File: src/rtl/vsync_generator_if.sv
// rtl/vsync_generator_if.sv - line pulse input and vertical timing outputs of the vsync generator
interface vsync_generator_if;
    logic       line_done;
    logic       vsync;
    logic [6:0] vpixel;
    logic       en;
    logic       frame_start;

    // Generator side: consumes line pulses, produces vertical timing
    modport master (
        input  line_done,
        output vsync,
        output vpixel,
        output en,
        output frame_start
    );

    // Consumer side: supplies line pulses, observes vertical timing
    modport slave (
        output line_done,
        input  vsync,
        input  vpixel,
        input  en,
        input  frame_start
    );
endinterface

File: src/rtl/vsync_generator.sv
// rtl/vsync_generator.sv - vertical sync / display-enable / logical row generator driven by line pulses
module vsync_generator #(
    parameter int SYNC_LINES = 2,
    parameter int BP_LINES   = 29,
    parameter int DISP_LINES = 480,
    parameter int FP_LINES   = 10,
    parameter int ROW_REPEAT = 5
) (
    input  logic              clk,
    input  logic              reset,
    vsync_generator_if.master bus
);
    typedef enum logic [1:0] {
        SYNC    = 2'd0,
        BP      = 2'd1,
        DISPLAY = 2'd2,
        FP      = 2'd3
    } state_t;

    // Line counter must hold the longest phase length minus one
    localparam int MAX_AB  = (SYNC_LINES > BP_LINES) ? SYNC_LINES : BP_LINES;
    localparam int MAX_CD  = (DISP_LINES > FP_LINES) ? DISP_LINES : FP_LINES;
    localparam int MAX_LEN = (MAX_AB > MAX_CD) ? MAX_AB : MAX_CD;
    localparam int CNT_W   = $clog2(MAX_LEN + 1);
    localparam int REP_W   = $clog2(ROW_REPEAT + 1);

    localparam logic [CNT_W-1:0] SYNC_LAST = CNT_W'(SYNC_LINES - 1);
    localparam logic [CNT_W-1:0] BP_LAST   = CNT_W'(BP_LINES - 1);
    localparam logic [CNT_W-1:0] DISP_LAST = CNT_W'(DISP_LINES - 1);
    localparam logic [CNT_W-1:0] FP_LAST   = CNT_W'(FP_LINES - 1);
    localparam logic [REP_W-1:0] REP_LAST  = REP_W'(ROW_REPEAT - 1);

    state_t           state, state_nxt;
    logic [CNT_W-1:0] cnt, cnt_nxt;
    logic [CNT_W-1:0] last_idx;
    logic [REP_W-1:0] rep, rep_nxt;
    logic [6:0]       row, row_nxt;
    logic             phase_end;

    // Index of the final line of the current phase
    always_comb begin
        last_idx = SYNC_LAST;
        case (state)
            SYNC:    last_idx = SYNC_LAST;
            BP:      last_idx = BP_LAST;
            DISPLAY: last_idx = DISP_LAST;
            FP:      last_idx = FP_LAST;
            default: last_idx = SYNC_LAST;
        endcase
    end

    assign phase_end = bus.line_done && (cnt == last_idx);

    // Next-state, line counter and row/repeat counters; everything holds without line_done
    always_comb begin
        state_nxt = state;
        cnt_nxt   = cnt;
        rep_nxt   = rep;
        row_nxt   = row;
        if (bus.line_done) begin
            if (phase_end) begin
                cnt_nxt = '0;
                case (state)
                    SYNC:    state_nxt = BP;
                    BP:      state_nxt = DISPLAY;
                    DISPLAY: state_nxt = FP;
                    FP:      state_nxt = SYNC;
                    default: state_nxt = SYNC;
                endcase
            end else begin
                cnt_nxt = cnt + 1'b1;
            end

            // Row stepping only happens in DISPLAY; leaving DISPLAY clears it so
            // the row index never reaches DISP_LINES/ROW_REPEAT
            if (state == DISPLAY) begin
                if (phase_end) begin
                    rep_nxt = '0;
                    row_nxt = '0;
                end else if (rep == REP_LAST) begin
                    rep_nxt = '0;
                    row_nxt = row + 7'd1;
                end else begin
                    rep_nxt = rep + 1'b1;
                end
            end
        end
    end

    // State and counter registers
    always_ff @(posedge clk) begin
        if (reset) begin
            state <= SYNC;
            cnt   <= '0;
            rep   <= '0;
            row   <= '0;
        end else begin
            state <= state_nxt;
            cnt   <= cnt_nxt;
            rep   <= rep_nxt;
            row   <= row_nxt;
        end
    end

    // Registered outputs decoded from the next state so they change together with it
    always_ff @(posedge clk) begin
        if (reset) begin
            bus.vsync       <= 1'b0;
            bus.en          <= 1'b0;
            bus.vpixel      <= '0;
            bus.frame_start <= 1'b0;
        end else begin
            bus.vsync       <= (state_nxt != SYNC);
            bus.en          <= (state_nxt == DISPLAY);
            bus.vpixel      <= row_nxt;
            bus.frame_start <= phase_end && (state == FP);
        end
    end
endmodule

File: src/flat_wrapper.sv
// flat-port wrapper written by rule: the top's interface ports become plain ports
module vsync_generator_flat 
#(
    parameter int SYNC_LINES = 2,
    parameter int BP_LINES   = 29,
    parameter int DISP_LINES = 480,
    parameter int FP_LINES   = 10,
    parameter int ROW_REPEAT = 5
)
  (clk, reset, bus_line_done, bus_vsync, bus_vpixel, bus_en, bus_frame_start);
  vsync_generator_if bus_i ();
  input  logic clk;
  input  logic reset;
  input wire logic [$bits(bus_i.line_done)-1:0] bus_line_done;
  output wire logic [$bits(bus_i.vsync)-1:0] bus_vsync;
  output wire logic [$bits(bus_i.vpixel)-1:0] bus_vpixel;
  output wire logic [$bits(bus_i.en)-1:0] bus_en;
  output wire logic [$bits(bus_i.frame_start)-1:0] bus_frame_start;
  assign bus_i.line_done = bus_line_done;
  assign bus_vsync = bus_i.vsync;
  assign bus_vpixel = bus_i.vpixel;
  assign bus_en = bus_i.en;
  assign bus_frame_start = bus_i.frame_start;
  vsync_generator #(.SYNC_LINES(SYNC_LINES), .BP_LINES(BP_LINES), .DISP_LINES(DISP_LINES), .FP_LINES(FP_LINES), .ROW_REPEAT(ROW_REPEAT)) u_core (.clk(clk), .reset(reset), .bus(bus_i));
endmodule
File: config.mk
export PLATFORM = ihp-sg13g2
export DESIGN_NAME = vsync_generator_flat
export DESIGN_NICKNAME = d
export VERILOG_FILES = /design/src/rtl/vsync_generator_if.sv /design/src/rtl/vsync_generator.sv /design/src/flat_wrapper.sv
export SDC_FILE = /design/constraint.sdc
export NUM_CORES = 1
export LEC_CHECK = 0
export ABC_AREA = 1
export BUFFER_PORTS_ARGS = -buffer_cell sg13g2_buf_2
export CAP_MARGIN = 20
export CORE_MARGIN = 20
export CORE_UTILIZATION = 25
export CTS_CLUSTER_SIZE = 7
export DETAILED_ROUTE_END_ITERATION = 10
export PLACE_DENSITY_LB_ADDON = 0.08
export SLEW_MARGIN = 0
export SYNTH_ARGS = -nofsm -noshare
export SYNTH_HDL_FRONTEND = slang
export SYNTH_SLANG_ARGS = --single-unit
File: constraint.sdc
create_clock -name clk -period 0.9 [get_ports clk]
set_input_delay 0 -clock clk [delete_from_list [all_inputs] [get_ports clk]]
set_output_delay 0 -clock clk [all_outputs]
set_load 0.01 [all_outputs]
==> impl_metrics.csv, run 1 <==
group,metric,value,unit
timing,rsz0062_at_grt,"yes",
global_route,grt_max_degree,9,
synthesis,synth.most_common_cell,"nand2_1",
clocking,cts_made_buffers,5,
synthesis,yosys_warnings,1,
global_route,antenna_found_initial,0,
status,status,"finished, violations left",
global_route,grt_pass1_wl,7730,um
status,violations,"setup timing",
floorplanning,ios,13,
synthesis,synth.distinct_cells,22,
synthesis,postSynthCellCount,165,
timing,finalSetupViolCount,24,
placed_design,dpl.hpwl,3280,um
synthesis,yosysTopAreaCellShare,49.9,%
pwr,power_density,607,nW/um^2
synthesis,yosysSeqAreaShare,49.9,%
placed_design,place.gp.congestion,0.482,
run,cap_viol_max_count,0,
clocking,cts_sinks,24,
global_route,grt_pass1_vias,1350,
pwr,power,2.09,mW
clocking,cts_tree,"built",
timing,fin_crit,1.15,ns
global_route,grt_usage,3.56,%
timing,period_share,127,%
timing,setup_slack,-0.246,ns
placed_design,dpl.cell_count,236,
timing,relSlewSlack,92.1,%
final_layout,fillers,570,
synthesis,synth_area_leader_cell,"dfrbpq_1",
timing,hold_viol_final,0,
detailed_routing,wl_per_cell,17.4,um
floorplanning,die_area,18800,um^2
placed_design,port_buffers,12,
clocking,clock_latency,0.19,ns
floorplanning,rows,24,
final_layout,drive_above_1_share,34.7,%
floorplanning,core_area,8750,um^2
setup_path,reg2reg_from,"u_core.cnt[5]",
detailed_routing,route.vias.total,1276,
setup_path,cp-end-kind,"register",
synthesis,syn_area,2360,um^2
timing,worst_pin_slew,0.198,ns
clocking,cts-htree-levels,2,
detailed_routing,drt_iter0_drc,61,
final_layout,finalNonFillerCells,262,
detailed_routing,postRouteAntennaNets,0,
setup_path,critPathMaxFanout,5,
synthesis,synth_area_leaders,"dfrbpq_1, nand2_1, nor2_1",
pwr,irDropWorstVdd,17.7,mV
timing,fmax,873,MHz
pwr,p_leak,347,nW
setup_path,crit_type,"register to register",
final_layout,antennaDiodeCount,0,
clocking,clk_path_buf_depth,2,
hold_path,hold_path.class,"input pin to register",
synthesis,syn_area_per_cell,14.3,um^2
timing,skew,0.00645,ns
floorplanning,nWellTaps,0,
setup_path,crit_path_start_kind,"register",
final_layout,nets,265,
detailed_routing,drc,0,
clocking,root_buffer,"buf_4",
floorplanning,start_util,26.9,%
global_route,grt_overflow,0,
synthesis,synth_ff_type,"dfrbpq_1",
floorplanning,die_y,137,um
detailed_routing,drt-total-wl,4550,um
setup_path,setup.worst_path.start,"u_core.cnt[5]",
detailed_routing,viasPerCell,4.87,
detailed_routing,drt_first_pass_iters,4,
hold_path,hold_start,"bus_line_done",
timing,slew_violations,0,
final_layout,syn_to_final_growth,46.1,%
synthesis,synth_commonest_cells,"nand2_1, dfrbpq_1, inv_1, nor2_1, a21oi_1",
setup_path,critical_path_arrival,1.22,ns
clocking,cts.clk_slew.worst_paths,0.05,ns
final_layout,final_area,3440,um^2
synthesis,ys_seq_elements,24,
floorplanning,die-width,137,um
timing,drv_fanout,0,
placed_design,dpl_cell_area,2940,um^2
setup_path,critPathRequiredTime,0.97,ns
path summary, 6_finish.rpt:
kind,to,cells after the start,slack (ns)
worst max-delay path,u_core.row[5],12,-0.25
worst min register to register,u_core.row[6],2,0.33
worst min-delay path,u_core.cnt[0],4,0.11
worst max register to register,u_core.row[5],12,-0.25
state kept, by name (all words and copies together), names as in the netlist:
signal,flops
u_core.bus.en,1
u_core.bus.vsync,1
u_core.state,2
u_core.bus.frame_start,1
u_core.rep,3
u_core.cnt,9
u_core.row,7
per-stage QoR:
stage	setup TNS (ns)	setup slack, ns	util [%]	hold slack, ns
floorplan	-0.874	-0.0611	-	0.0815
global placement	-5.09	-0.264	33.6	0.179
detailed placement	-5.82	-0.297	33.6	0.172
CTS	-3.70	-0.199	37.7	0.0954
global route	-6.40	-0.315	39.3	0.119
finish	-4.57	-0.246	39.3	0.106
timing repair:
action | 4_1_cts | 5_1_grt
gates resized for setup | 28 | 26
endpoints found under the hold margin | 3 | 0
pin swaps | 11 | 11
endpoints found under the setup margin | 24 | 24
setup buffers | 16 | 5
hold buffers | 1 | 0
layout make-up:
class | count | area (um^2) | area share, %
Inverter | 21 | 123 | 3.58
Tie cell | 24 | 174 | 5.06
Clock buffer | 7 | 87.1 | 2.53
Multi-Input combinational cell | 116 | 1230 | 35.7
Sequential cell | 24 | 1180 | 34.4
Timing Repair Buffer | 70 | 642 | 18.7
kinds of logic after synthesis:
group / after synthesis / synth area share [%]
DFF: 24 / 49.9
xor gates and xnor gates: 5 / 3.08
and+or+nand+nor: 92 / 33.4
buffers and inverters: 24 / 6.01
other: 1 / 0.308
AOI/OAI and AO/OA: 19 / 7.32
cell usage in the layout, fill, tap and decap left out:
| cell | synthesis | layout |
|---|---|---|
| a21oi_1 | 13 | 7 |
| a21oi_2 | 0 | 6 |
| and2_1 | 2 | 2 |
| buf_1 | 2 | 48 |
| buf_2 | 1 | 16 |
| buf_4 | 0 | 7 |
| buf_8 | 0 | 5 |
| dfrbpq_1 | 24 | 19 |
| dfrbpq_2 | 0 | 5 |
| dlygate4sd3_1 | 0 | 1 |
| inv_1 | 19 | 16 |
| inv_2 | 2 | 5 |
| nand2_1 | 34 | 13 |
| nand2_2 | 5 | 26 |
| nand2b_1 | 1 | 1 |
| nand3_1 | 6 | 6 |
| nand4_1 | 8 | 8 |
| nor2_1 | 18 | 12 |
| nor2_2 | 2 | 8 |
| nor2b_1 | 4 | 3 |
| nor2b_2 | 1 | 2 |
| nor3_2 | 2 | 11 |
| o21ai_1 | 6 | 6 |
| tiehi | 1 | 24 |
| xnor2_1 | 3 | 3 |
| xor2_1 | 2 | 2 |
power breakdown:
part           switching, mW  internal, mW  total [mW]
combinational         0.0878        0.0675       0.155
clock                  0.233         0.230       0.463
sequential            0.0100          1.46        1.47
routing by layer:
layer   wire length [um]  GRT usage (%)  up-vias
Metal5                13              0        -
Metal1                 -              -      724
Metal2              2530           8.86      533
Metal4                81              0        2
Metal3              1930           5.76       17
worst max-delay path, stage by stage (launching register included):
cell,delay (ns)
dfrbpq_2,0.20
nor2_2,0.06
nand2_2,0.06
nor2_2,0.07
nand2_2,0.06
nor2_2,0.07
nand3_1,0.09
buf_4,0.10
nand2_2,0.03
nand2_2,0.10
buf_8,0.11
nand2_2,0.03
a21oi_1,0.06
No activity file was read; power rests on OpenSTA's default activity.
==> inputs of run 2 (changes only) <==
Settings changed: CELL_PAD_IN_SITES_DETAIL_PLACEMENT set to 2, CELL_PAD_IN_SITES_GLOBAL_PLACEMENT set to 2.
==> run 2 against run 1 <==
Largest power group unchanged. Worst setup slack got worse by 0.11 ns. Hold slack worse by 0.073 ns. Clock skew about the same. Via count is 1.4% lower. Non-clock buffer count stayed put. Cell area decreased by 2.2%. Utilization fell by 0.85 points. The flow still finishes with violations (setup timing). Fmax decreased by 8.9%. Die area stayed put. Critical endpoint is now u_core.cnt[0]. Combinational power hardly changed. Global-route usage grew 0.98 points. Largest cell class unchanged.
==> impl_metrics.csv, run 2 (synthesized netlist as in run 1, its figures left out) <==
group,metric,value,unit
timing,relSlewSlack,90.1,%
setup_path,crit_type,"register to register",
setup_path,crit_path_start_kind,"register",
placed_design,dpl_cell_area,2920,um^2
setup_path,critPathMaxFanout,8,
global_route,grt_pass1_vias,1439,
timing,fin_crit,1.26,ns
timing,hold_viol_final,0,
timing,fmax,795,MHz
floorplanning,nWellTaps,0,
final_layout,final_area,3370,um^2
final_layout,final_common_cell,"buf_1",
detailed_routing,wl_per_cell,22.7,um
floorplanning,die-width,137,um
global_route,grt_usage,4.54,%
final_layout,largest_register_ff_count,9,
floorplanning,ios,13,
run,cap_viol_max_count,0,
clocking,cts-htree-levels,2,
global_route,grt_overflow,0,
timing,tns,-7.78,ns
placed_design,dpl.cell_count,233,
setup_path,cp-end-kind,"register",
clocking,cts_sinks,24,
floorplanning,start_util,26.9,%
global_route,use_metal2,12.6,%
global_route,antenna_found_initial,0,
clocking,root_buffer,"buf_4",
floorplanning,die_y,137,um
detailed_routing,viasPerCell,4.80,
global_route,grt_pass1_wl,9630,um
placed_design,place.gp.congestion,0.475,
placed_design,port_buffers,12,
detailed_routing,drc,0,
floorplanning,die_area,18800,um^2
clocking,clock_latency,0.20,ns
detailed_routing,postRouteAntennaNets,0,
setup_path,critical_path_arrival,1.34,ns
pwr,irDropWorstVdd,6.58,mV
status,status,"finished, violations left",
clocking,clk_path_buf_depth,2,
clocking,cts_made_buffers,5,
clocking,cts.clk_slew.worst_paths,0.05,ns
pwr,power_density,625,nW/um^2
global_route,metal4_usage,0,%
placed_design,dpl.hpwl,4230,um
floorplanning,core_area,8750,um^2
final_layout,reg_top3,"u_core.cnt: 9 flops, u_core.row: 7 flops, u_core.rep: 3 flops",
hold_path,hold_path.class,"input pin to register",
final_layout,drive_above_1_share,30.9,%
final_layout,largest-register,"u_core.cnt",
timing,finalSetupViolCount,24,
final_layout,antennaDiodeCount,0,
global_route,grt_max_degree,9,
timing,drv_fanout,0,
global_route,grt_use_metal3,6.36,%
detailed_routing,drt_first_pass_iters,4,
timing,slew_violations,0,
timing,worst_pin_slew,0.247,ns
final_layout,nets,265,
timing,period_share,140,%
status,violations,"setup timing",
final_layout,fin_util,38.5,%
global_route,busiest_layer,"Metal2",
setup_path,r2r_slack,-0.36,ns
clocking,cts_tree,"built",
pwr,p_leak,337,nW
floorplanning,rows,24,
final_layout,finalNonFillerCells,262,
timing,rsz0062_at_grt,"yes",
timing,skew,0.00648,ns
placed_design,pre_cts_ws,-0.333,ns
detailed_routing,route.vias.total,1258,
detailed_routing,drt-total-wl,5940,um
final_layout,syn_to_final_growth,43.0,%
setup_path,critPathRequiredTime,0.99,ns
timing,setup_slack,-0.358,ns
final_layout,final_cell_mix,"buf_1, tiehi, buf_2, dfrbpq_1, nand2_2",
detailed_routing,drt_iter0_drc,53,
==> run 2: cell types whose count changed in the layout (fill, tap and decap cells not counted), moves of 2 or more <==
cell,previous run,this run
nand2_1,13,19
nand2_2,26,20
buf_2,16,21
buf_8,5,2
inv_2,5,2
buf_1,48,46
dfrbpq_1,19,21
dfrbpq_2,5,3
inv_1,16,18
nor2_1,12,14
nor2_2,8,6
==> run 2: worst paths after layout <==
| kind | startpoint | end | cells past startpoint |
|---|---|---|---|
| worst max-delay path | u_core.state[0] | u_core.cnt[0] | 12 |
| worst min register to register | u_core.row[6] | u_core.row[6] | 2 |
| worst max register to register | u_core.state[0] | u_core.cnt[0] | 12 |
| worst min-delay path | bus_line_done | u_core.cnt[0] | 3 |
==> run 2: routing by layer <==
layer	wire length [um]	vias to the layer above
Metal2	3810	533
Metal1	-	721
Metal4	17	0
Metal5	0	-
Metal3	2120	4
==> run 2: power by group <==
part / total (mW) / switching (mW) / internal, mW
Clock: 0.477 / 0.247 / 0.230
Combinational: 0.157 / 0.0914 / 0.0656
Sequential: 1.47 / 0.0113 / 1.46
Total: 2.11 / 0.350 / 1.76
==> run 2: layout make-up <==
| type | count | area (um^2) |
|---|---|---|
| Clock buffer | 7 | 87.1 |
| Fill cell | 646 | 5390 |
| Inverter | 21 | 123 |
| Multi-Input combinational cell | 116 | 1200 |
| Sequential cell | 24 | 1180 |
| Tie cell | 24 | 174 |
| Timing Repair Buffer | 70 | 602 |
==> run 2: through the flow <==
stage	hold WS [ns]	power, mW
after floorplan	0.0815	1.55
after global placement	0.168	1.59
after detailed placement	0.180	1.60
after CTS	0.0221	2.12
after global routing	0.0440	2.19
final	0.0333	2.11
==> run 2: worst max-delay path: stages (launching register included) <==
cell	delay, ns
dfrbpq_2	0.23
inv_4	0.04
nand2_2	0.05
nand2b_1	0.10
nand2_2	0.06
nand2_2	0.05
nor2_2	0.06
nand3_1	0.18
buf_2	0.14
buf_2	0.07
nand2_2	0.04
buf_8	0.10
nor3_2	0.04
==> run 2: repair_timing <==
| item | CTS | global route |
|---|---|---|
| resized for setup | 23 | 19 |
| hold buffers | 1 | 0 |
| cloned | 0 | 0 |
| setup endpoints to repair | 24 | 24 |
| hold endpoints to repair | 3 | 0 |
| setup buffers | 20 | 4 |
| pin swaps | 10 | 9 |
==> inputs of run 3 (changes only) <==
Settings changed: CORE_UTILIZATION 25 to 34, PLACE_DENSITY_LB_ADDON 0.08 to 0.1, REMOVE_ABC_BUFFERS set to 1.
==> run 3 against run 2 <==
The flow still finishes with violations (setup timing). Cell area is 0.22% higher. Fmax is 4.1% higher. Non-clock buffer count is 6 higher. Largest cell class is now sequential cells. Global-route usage is 0.75 points higher. Critical path depth stayed put. Highest routed layer unchanged. Cell count is 1.5% higher. Count of clock-buffer cells in the layout is 2 lower. Die area is 19% lower. Critical endpoint is now u_core.row[4].
==> impl_metrics.csv, run 3 (synthesized netlist as in run 1, its figures left out) <==
group,metric,value,unit
global_route,grt_pass1_wl,9110,um
setup_path,critPathMaxFanout,5,
detailed_routing,drt_first_pass_iters,4,
setup_path,cp-end-kind,"register",
global_route,grt_overflow,0,
final_layout,nets,271,
detailed_routing,wl_per_cell,21.9,um
placed_design,port_buffers,12,
floorplanning,nWellTaps,0,
clocking,clock_latency,0.19,ns
detailed_routing,drt_iter0_drc,78,
timing,slew_violations,0,
floorplanning,ios,13,
clocking,cts.clk_slew.worst_paths,0.04,ns
pwr,power_density,611,nW/um^2
setup_path,crit_family,"simple AND/OR/NAND/NOR gates",
floorplanning,start_util,35.7,%
final_layout,antennaDiodeCount,0,
global_route,grt_pass1_vias,1451,
final_layout,final_cell_mix,"buf_1, tiehi, dfrbpq_1",
clocking,root_buffer,"buf_4",
timing,drv_fanout,0,
timing,fin_crit,1.21,ns
setup_path,crit_type,"register to register",
detailed_routing,route.vias.total,1368,
timing,worst_pin_slew,0.195,ns
status,status,"finished, violations left",
placed_design,dpl.hpwl,4380,um
setup_path,cp_slowest_cell,"dfrbpq_2",
detailed_routing,drt-total-wl,5820,um
floorplanning,core_area,6590,um^2
detailed_routing,viasPerCell,5.14,
placed_design,dpl.cell_count,246,
run,cap_viol_max_count,0,
timing,relSlewSlack,92.2,%
global_route,grt_usage,5.29,%
timing,finalSetupViolCount,24,
floorplanning,rows,21,
final_layout,syn_to_final_growth,43.3,%
detailed_routing,postRouteAntennaNets,0,
timing,setup_slack,-0.309,ns
setup_path,path_cells,"buf_1 > nand3_1 > nand2_2 > nand2_2 > nor2_2 > nand3_1 > buf_4 > nand2_1 > nand2_2 > buf_2 > nand2_1 > a21oi_1",
setup_path,r2r_slack,-0.31,ns
clocking,cts_tree,"built",
timing,period_share,134,%
timing,rsz0062_at_grt,"yes",
setup_path,critical_path_arrival,1.28,ns
status,violations,"setup timing",
timing,skew,0.00414,ns
final_layout,fillers,455,
final_layout,final_common_cell,"buf_1",
clocking,clk_path_buf_depth,2,
setup_path,critPathMostFrequentCell,"nand2_2",
final_layout,drive_above_1_share,29.3,%
final_layout,largest_register_ff_count,9,
final_layout,largest-register,"u_core.cnt",
hold_path,hold_path.class,"input pin to register",
floorplanning,die_y,123,um
setup_path,cp_num_buf_inv,3,
clocking,cts_sinks,24,
global_route,antenna_found_initial,0,
setup_path,crit_path_start_kind,"register",
pwr,p_leak,208,nW
pwr,irDropWorstVdd,5.00,mV
setup_path,max_stage_delay,0.23,ns
setup_path,critPathRequiredTime,0.97,ns
detailed_routing,drc,0,
timing,hold_viol_final,0,
floorplanning,die-width,123,um
global_route,grt_max_degree,9,
clocking,cts_made_buffers,5,
floorplanning,die_area,15200,um^2
final_layout,fin_util,51.2,%
placed_design,place.gp.congestion,0.516,
final_layout,finalNonFillerCells,266,
timing,fmax,827,MHz
clocking,cts-htree-levels,2,
final_layout,reg_top3,"u_core.cnt: 9 flops, u_core.row: 7 flops, u_core.rep: 3 flops",
-- run 3: metrics by stage --
stage / hold slack [ns] / worst slack, ns / setup TNS (ns) / power [mW] / instance area, um^2
2_1_floorplan: 0.0527 / -0.304 / -6.06 / 1.54 / 2500
3_3_place_gp: 0.177 / -0.260 / -4.78 / 1.59 / 2980
3_5_place_dp: 0.172 / -0.399 / -7.60 / 1.60 / 2980
4_1_cts: 0.0965 / -0.274 / -5.72 / 2.06 / 3310
5_1_grt: 0.109 / -0.409 / -8.74 / 2.14 / 3370
6_report: 0.109 / -0.309 / -6.58 / 2.06 / 3370
-- run 3: worst paths after layout --
path	startpoint	end	cells past startpoint
hold reg to reg	u_core.row[6]	u_core.row[6]	2
setup / recovery	u_core.state[1]	u_core.row[4]	12
setup reg to reg	u_core.state[1]	u_core.row[4]	12
hold / removal	bus_line_done	u_core.cnt[0]	4
-- run 3: layer usage --
metal	share of wire [%]	routed length [um]	up-vias	track usage (%)
Metal4	2.0	118	0	0
Metal5	0	0	-	0
Metal2	63	3640	608	15.4
Metal1	-	-	735	-
Metal3	35	2060	25	6.90
-- run 3: layout make-up --
cell class / instances / area, um^2 / share of cell area, %
inverter: 21 / 127 / 3.76
multi-input combinational: 116 / 1180 / 34.8
tie: 24 / 174 / 5.16
clock buffer: 5 / 72.6 / 2.15
timing repair buffer: 76 / 644 / 19.1
sequential: 24 / 1180 / 35.0
-- run 3: worst register-to-register path, stage delays in order (launching register included) --
cell and delay, ns:
dfrbpq_2 0.23, buf_1 0.09, nand3_1 0.08, nand2_2 0.06, nand2_2 0.06, nor2_2 0.07, nand3_1 0.10, buf_4 0.10
nand2_1 0.05, nand2_2 0.06, buf_2 0.10, nand2_1 0.04, a21oi_1 0.06
-- run 3: repair_timing --
item / 4_1_cts / 5_1_grt
endpoints found under the setup margin: 24 / 24
pin swaps: 9 / 8
setup buffers: 12 / 3
endpoints found under the hold margin: 3 / 0
hold buffers: 1 / 0
resized for setup: 34 / 11
-- run 3: where the power goes --
part	switching [mW]	internal, mW
Clock	0.221	0.205
Sequential	0.00941	1.46
Combinational	0.0963	0.0674
